File: config.mk
export PLATFORM = ihp-sg13g2
export DESIGN_NAME = fetch_sequencer
export DESIGN_NICKNAME = d
export VERILOG_FILES = /design/src/rtl/fetch_sequencer.sv
export SDC_FILE = /design/constraint.sdc
export NUM_CORES = 1
export LEC_CHECK = 0
export ABC_AREA = 1
export BUFFER_PORTS_ARGS = -buffer_cell sg13g2_buf_2
export CAP_MARGIN = 30
export CORE_AREA = 20 20 85 88
export DETAILED_ROUTE_END_ITERATION = 10
export DIE_AREA = 0 0 105 108
export PLACE_DENSITY_LB_ADDON = 0.1
export SYNTH_ARGS = -nofsm -noshare
export SYNTH_HDL_FRONTEND = slang
export SYNTH_SLANG_ARGS = --single-unit
File: constraint.sdc
create_clock -name clock -period 2.96 [get_ports clock]
set_clock_uncertainty 0.05 [all_clocks]
set_input_delay 0.148 -clock clock [delete_from_list [all_inputs] [get_ports clock]]
set_output_delay 0.148 -clock clock [all_outputs]
set_load 0.05 [all_outputs]
File: src/rtl/fetch_sequencer.sv
// fetch_sequencer: instruction fetch FSM (IDLE -> FETCH -> LOAD -> EXEC).
//   FETCH raises memRead at memAddr=pc until memReady, LOAD pulses notLoadIR
//   low for one cycle and bumps pc, EXEC holds irValid until execDone (with an
//   optional jump via jumpE/jumpAddr).
// Optional feature: define FETCH_TIMEOUT_EN to add a fetch wait watchdog that
//   sets the sticky fault flag and parks the FSM in HALT (left only by reset).
//   Without the macro, fault is tied to 0 and HALT is unreachable.
// Ports:
//   clock, reset           - rising-edge clock, async active-high reset
//   start                  - run enable (sampled at IDLE and at end of EXEC)
//   memReady               - memory data valid (only looked at in FETCH)
//   execDone, jumpE        - execute complete / take jumpAddr (only in EXEC)
//   jumpAddr[15:0]         - branch target
//   memAddr[15:0], memRead - fetch address (= pc) and read request
//   notLoadIR              - active-low IR load strobe
//   irValid                - IR holds an instruction being executed
//   pc[15:0]               - program counter
//   fault                  - sticky fetch timeout flag
module fetch_sequencer #(
  parameter logic [15:0] RESET_PC       = 16'h0000,
  parameter int          TIMEOUT_CYCLES = 15
) (
  input  logic        clock,
  input  logic        reset,
  input  logic        start,
  input  logic        memReady,
  input  logic        execDone,
  input  logic        jumpE,
  input  logic [15:0] jumpAddr,
  output logic [15:0] memAddr,
  output logic        memRead,
  output logic        notLoadIR,
  output logic        irValid,
  output logic [15:0] pc,
  output logic        fault
);

  localparam logic [2:0] IDLE  = 3'd0;
  localparam logic [2:0] FETCH = 3'd1;
  localparam logic [2:0] LOAD  = 3'd2;
  localparam logic [2:0] EXEC  = 3'd3;
  localparam logic [2:0] HALT  = 3'd4;

  logic [2:0] state, state_nxt;
  logic       tmo_hit;

`ifdef FETCH_TIMEOUT_EN
  localparam int CW = $clog2(TIMEOUT_CYCLES + 1);
  logic [CW-1:0] tmo_cnt;

  // Fires on the last of TIMEOUT_CYCLES consecutive not-ready FETCH cycles.
  assign tmo_hit = (state == FETCH) && !memReady &&
                   (tmo_cnt == CW'(TIMEOUT_CYCLES - 1));

  always_ff @(posedge clock or posedge reset) begin
    if (reset) begin
      tmo_cnt <= '0;
      fault   <= 1'b0;
    end else begin
      if (state != FETCH)
        tmo_cnt <= '0;               // so every FETCH entry starts from zero
      else if (!memReady && !tmo_hit)
        tmo_cnt <= tmo_cnt + 1'b1;
      if (tmo_hit)
        fault <= 1'b1;
    end
  end
`else
  assign tmo_hit = 1'b0;
  assign fault   = 1'b0;
`endif

  always_comb begin
    state_nxt = state;
    case (state)
      IDLE:  if (start) state_nxt = FETCH;
      FETCH: begin
        if (memReady)     state_nxt = LOAD;
        else if (tmo_hit) state_nxt = HALT;
      end
      LOAD:  state_nxt = EXEC;
      // start is only re-examined here, so dropping it mid-instruction
      // lets the instruction finish before returning to IDLE.
      EXEC:  if (execDone) state_nxt = start ? FETCH : IDLE;
      HALT:  state_nxt = HALT;
      default: state_nxt = IDLE;
    endcase
  end

  always_ff @(posedge clock or posedge reset) begin
    if (reset) begin
      state <= IDLE;
      pc    <= RESET_PC;
    end else begin
      state <= state_nxt;
      if (state == LOAD)
        pc <= pc + 16'd1;            // wraps modulo 2^16
      else if (state == EXEC && execDone && jumpE)
        pc <= jumpAddr;
    end
  end

  // Moore outputs decoded from the registered state, so an async reset
  // releases the strobes immediately.
  assign memAddr   = pc;
  assign memRead   = (state == FETCH) || (state == LOAD);
  assign notLoadIR = (state != LOAD);
  assign irValid   = (state == EXEC);

endmodule

==> results.ini, run 1 <==
[pwr]
peakVddDrop_mv=7.43
p_per_area_nw_per_um2=578
leakage_uw=0.115

[global_route]
use_metal2=0.165
grt_max_degree=9
gr-usage-all-layers=0.0619
first_global_vias=1137
use_metal3=0.0913
grt_antenna_before_repair=0
grt_use_metal4=0
grt.busiest_layer=Metal2
grt_first_pass_wirelength_um=7520
grt-ovfl-total=0

[die]
dieArea_um2=11300
die_h_um=108
design.core.area_um2=4160
die_x_um=105
tapCellCount=0
ios=58
start_util=0.502
rows=17

[sta]
period_share=0.613
hold_violations=0
fin_crit_ps=1810
fanout_violations=0
rsz0062_at_grt=no
worst_slew_pin_slew_ps=357
setup_viol=0
maxSlewHeadroom=0.857
tns_ps=0
final_max_slew_viol_count=0
max_freq_mhz=551
fin_hold_ws_ps=66.0

[place]
dp.cells=199
place_congestion=0.515
portBuffers=56
hpwlAfterDp_um=4040

[clock_tree]
cts_tree=built
clkTransAtPathRegs_ps=60
cts_setup_buffers=0
holdBufCountCts=0
htree_levels=2
clock-sinks=19
clk-insertion-delay-late_ps=200
cts_buffer_depth=2
cts-root-buf=buf_2
cts_made_buffers=5
cts_resized=0

[synth]
synth_commonest_cells=22 x inv_1, 19 x dfrbpq_1, 18 x buf_1, 18 x nand2_1, 17 x nor2_1
synthTopCellsByArea=dfrbpq_1 45%, buf_1 6.3%, nand2_1 6.3%
synth_nets=179
ys_ff_latch=19
syn_avg_cell_area_um2=13.3
synth_top_area_frac=0.445
synth.cell_area_um2=2090
synthCells=157
synth.yosys.seq_area_share=0.445
yosys_most_used_dff=dfrbpq_1
synth.most_common_cell=inv_1
synth_cell_types=22
synth.largest_area_cell=dfrbpq_1
ys_warn_count=1

[routing]
avgRoutedWirePerCell_um=24.0
vias=1141
postRouteAntennaNets=0
drc=0
viasPerCell=5.57
routed_wl_um=4920
dr.pass1.iters=4
drtIter0Drc=82

[setup_path]
path_class=flip-flop to output port
arrival_ps=1620
slowest_stage=nor2_1
critPathMostFrequentCell=inv_1
start_kind=flip-flop
path_cells=inv_1 > nor2_1 > inv_1 > nor2_1 > buf_1 > inv_1 > buf_1 > buf_2
crit_required_ps=2760
slowest_delay_ps=300
path_max_fanout=8
cp-end-kind=output port

[final_layout]
finalNonFillerCells=205
syn2layout_area_growth_pct=21.4
final_util=0.610
multiInputGateArea_um2=878
antenna_cells=0
nets=228
nFillCells=230
final_layout_size_suffix_gt1_frac=0.322
register_area_um2=931

[job]
cap_violations=0

[run_status]
status=completed

[min_path]
hp-class=input port to flip-flop

sequential cells by signal (all words and copies together) (netlist names):
name	flops
memAddr	16
state	3
path summary, 6_finish.rpt:
| path | cells past startpoint | end | slack, ps | start |
|---|---|---|---|---|
| max | 8 | notLoadIR | 1150 | state[1]$_DFFE_PP0P_ |
| min | 3 | memAddr[4]$_DFFE_PP0P_ | 70 | jumpAddr[4] |
| max reg2reg | 11 | memAddr[15]$_DFFE_PP0P_ | 1210 | memAddr[0]$_DFFE_PP0P_ |
| min reg2reg | 1 | state[2]$_DFFE_PP0P_ | 250 | state[1]$_DFFE_PP0P_ |
| max in group asynchronous | 3 | memAddr[10]$_DFFE_PP0P_ | 2390 | reset |
| min in group asynchronous | 2 | state[1]$_DFFE_PP0P_ | 170 | reset |
per-stage QoR:
step	setup WS, ps	power, uW	cell area, um2
6_report	1150	1470	2540
5_1_grt	950	1550	2540
4_1_cts	1160	1480	2540
3_5_place_dp	1220	1390	2490
3_3_place_gp	1290	1380	2490
2_1_floorplan	1260	1180	2090
worst max-delay path, delay by kind of cell (launching register included):
kind | cells | cell delay, ps
buffers and inverters | 6 | 790
DFF | 1 | 220
and+or+nand+nor | 2 | 400
area by class of cell:
class,count,share of cell area
Clock buffer,5,0.0179
Clock inverter,1,0.00214
Inverter,22,0.0472
Multi-Input combinational cell,95,0.346
Sequential cell,19,0.367
Tie cell,1,0.00286
Timing Repair Buffer,62,0.217
layer usage:
metal	vias up	wire length, um
Metal5	-	0
Metal3	20	2180
Metal4	0	94
Metal2	507	2650
Metal1	614	-
kinds of logic after synthesis:
kind of cell	synth area share
DFF	0.445
xor gates and xnor gates	0.00695
other	0.00347
and+or+nand+nor	0.258
buffers and inverters	0.131
AOI/OAI and AO/OA	0.155
report_power, final:
group          total, uW  switching [uW]  internal, uW
sequential           582            80.3           502
combinational        792             574           218
clock               92.0            57.3          34.6
layout by cell type, fill, tap and decap left out, drive strengths merged:
| master | Yosys | layout |
|---|---|---|
| a21o | 5 | 5 |
| a21oi | 8 | 8 |
| a221oi | 2 | 2 |
| a22oi | 8 | 8 |
| buf | 20 | 67 |
| dfrbpq | 19 | 19 |
| inv | 22 | 23 |
| nand2 | 20 | 20 |
| nand2b | 2 | 2 |
| nand3 | 11 | 11 |
| nand4 | 2 | 2 |
| nor2 | 17 | 17 |
| nor2b | 2 | 2 |
| nor3 | 8 | 8 |
| nor4 | 1 | 1 |
| o21ai | 8 | 8 |
| tielo | 1 | 1 |
| xnor2 | 1 | 1 |
Note: power is estimated with default switching activity, not from simulation.
==> run 2: changes to the inputs <==
--- a/config.mk
+++ b/config.mk
@@ -5,12 +5,12 @@
 export SDC_FILE = /design/constraint.sdc
 export NUM_CORES = 1
 export LEC_CHECK = 0
-export ABC_AREA = 1
+export ABC_AREA = 0
 export BUFFER_PORTS_ARGS = -buffer_cell sg13g2_buf_2
 export CAP_MARGIN = 30
-export CORE_AREA = 20 20 85 88
+export CORE_AREA = 20 20 89 92
 export DETAILED_ROUTE_END_ITERATION = 10
-export DIE_AREA = 0 0 105 108
+export DIE_AREA = 0 0 109 112
 export PLACE_DENSITY_LB_ADDON = 0.1
 export SYNTH_ARGS = -nofsm -noshare
 export SYNTH_HDL_FRONTEND = slang
==> constraint.sdc (replaced) <==
create_clock -name clock -period 1.7 [get_ports clock]
set_clock_uncertainty 0.05 [all_clocks]
set_input_delay 0.085 -clock clock [delete_from_list [all_inputs] [get_ports clock]]
set_output_delay 0.085 -clock clock [all_outputs]
set_load 0.05 [all_outputs]
==> results.ini, run 2 <==
[run_status]
status=completed

[pwr]
p_total_uw=2460  ; +67%
peakVddDrop_mv=5.96  ; -20%
leakage_uw=0.134  ; +16%
p_per_area_nw_per_um2=923  ; +60%

[routing]
metal4WireLength_um=102  ; +8.5%
drtIter0Drc=85  ; +3.7%
drc=0  ; unchanged
metal3WireLength_um=2400  ; +10%
vias=1222  ; +7.1%
viasPerCell=5.99  ; +7.6%
dr.pass1.iters=4  ; unchanged
postRouteAntennaNets=0  ; unchanged
wirelength_metal2_um=2960  ; +12%
top_layer_used=Metal4
routed_wl_um=5470  ; +11%
avgRoutedWirePerCell_um=26.8  ; +12%

[clock_tree]
holdBufCountCts=0  ; unchanged
cts-root-buf=buf_2
clock-sinks=19  ; unchanged
clkTransAtPathRegs_ps=60  ; about the same
clk-insertion-delay-late_ps=200  ; about the same
htree_levels=2  ; unchanged
cts_resized=0  ; unchanged
cts_buffer_depth=2  ; unchanged
cts_setup_buffers=0  ; unchanged
cts_made_buffers=5  ; unchanged
cts_tree=built

[sta]
fanout_violations=0  ; unchanged
hold_violations=0  ; unchanged
period_share=0.773
fin_hold_ws_ps=10.0  ; -56.0 ps
final_max_slew_viol_count=0  ; unchanged
worst_slew_pin_slew_ps=352  ; -5.18 ps
fin_crit_ps=1310
max_freq_mhz=761
tns_ps=0  ; unchanged
rsz0062_at_grt=no
setup_viol=0  ; unchanged
maxSlewHeadroom=0.860  ; +0.00207

[final_layout]
antenna_cells=0  ; unchanged
final_util=0.570  ; -0.0400
final_cell_mix=61 x buf_2, 19 x dfrbpq_1, 16 x nor2_1, 15 x inv_1, 13 x o21ai_1
nets=227  ; -0.44%
multiInputGateArea_um2=1010  ; +15%
nFillCells=283  ; +23%
final_layout_size_suffix_gt1_frac=0.333  ; +0.0114
syn2layout_area_growth_pct=20.5
register_area_um2=931  ; unchanged
layout_commonest_cell=buf_2
largest_reg_flops=16  ; unchanged
fin_area_um2=2660  ; +4.8%

[synth]
synth_top_area_frac=0.422  ; -0.0238
synth_cell_types=28  ; +27%
ys_warn_count=1  ; unchanged
synthTopCellsByArea=dfrbpq_1 42%, a221oi_1 7.2%, buf_1 6.2%
synthCells=155  ; -1.3%
synth.yosys.seq_area_share=0.422  ; -0.0238
synth.cell_area_um2=2210  ; +5.6%
ys_ff_latch=19  ; unchanged
synth.largest_area_cell=dfrbpq_1
synth_nets=177  ; -1.1%
synth_commonest_cells=19 x buf_1, 19 x dfrbpq_1, 16 x nor2_1
yosys_most_used_dff=dfrbpq_1
syn_avg_cell_area_um2=14.2  ; +7.0%

[global_route]
grt_antenna_before_repair=0  ; unchanged
first_global_vias=1225  ; +7.7%
grt-ovfl-total=0  ; unchanged
grt_first_pass_wirelength_um=8470  ; +13%
grt_max_degree=9  ; unchanged
gr-usage-all-layers=0.0647  ; +0.00274

[min_path]
hp-class=input port to flip-flop
hold_depth=3  ; unchanged
min_from=jumpAddr[5]
min_to=memAddr[5]$_DFFE_PP0P_

[setup_path]
crit_required_ps=1560  ; -1200 ps
crit_start=state[1]$_DFFE_PP0P_
r2r_cells=4  ; -7
arrival_ps=1180  ; -440 ps
cp-end-kind=output port
path_class=flip-flop to output port
path_max_fanout=8  ; unchanged
r2r_setup_slack_ps=420  ; -790 ps
start_kind=flip-flop
r2r-start=memAddr[8]$_DFFE_PP0P_
r2r-end=memAddr[11]$_DFFE_PP0P_

[die]
design.core.area_um2=4670  ; +12%
rows=18  ; +1
tapCellCount=0  ; unchanged
die_h_um=112  ; +3.7%
ios=58  ; unchanged
die_x_um=109  ; +3.8%
start_util=0.473  ; -0.0292
dieArea_um2=12200  ; +7.7%

[place]
hpwlAfterDp_um=4380  ; +8.3%
place_congestion=0.556  ; +8.0%
place_area_um2=2610  ; +4.9%
portBuffers=56  ; unchanged

[job]
cap_violations=0  ; unchanged

[run 2: worst max path at each step]
stage	slack, ps	endpoint	depth (start not counted)
global placement	450	memAddr[8]$_DFFE_PP0P_	5
global route	240	notLoadIR	5
detailed placement	440	memAddr[9]$_DFFE_PP0P_	5
CTS	370	notLoadIR	5
floorplan	480	memAddr[11]$_DFFE_PP0P_	4
finish	390	notLoadIR	5
[run 2: kinds of logic after synthesis]
| logic type | after synthesis | share of synthesized area |
|---|---|---|
| compound gates | 35 | 0.178 |
| xor+xnor | 1 | 0.00657 |
| buf+inv | 38 | 0.119 |
| other cells | 1 | 0.00329 |
| flops | 19 | 0.422 |
| simple gates | 61 | 0.271 |
[run 2: area by class of cell]
| cell class | count | share of cell area |
|---|---|---|
| timing repair buffer | 66 | 0.218 |
| multi-input combinational | 97 | 0.379 |
| sequential | 19 | 0.350 |
| clock inverter | 1 | 0.00205 |
| tie | 1 | 0.00273 |
| clock buffer | 5 | 0.0171 |
| inverter | 15 | 0.0314 |
[run 2: metrics by stage]
step           std cells  setup slack, ps
3_5_place_dp         198              444
3_3_place_gp         198              454
5_1_grt              204              245
6_report             204              386
4_1_cts              204              371
2_1_floorplan        155              479
[run 2: routing by layer]
layer,up-vias,track usage
Metal1,647,-
Metal2,550,0.177
Metal3,25,0.0941
Metal4,0,0
Metal5,-,0
[run 2: where the power goes]
part,switching (uW),internal (uW)
Clock,101,60.3
Combinational,959,370
Sequential,142,822
[run 2: critical path, stage by stage, from the launching register on]
cell and delay [ps]:
dfrbpq_1 270, nand2b_2 170, nor2_2 170, inv_2 110, buf_1 120, buf_2 150
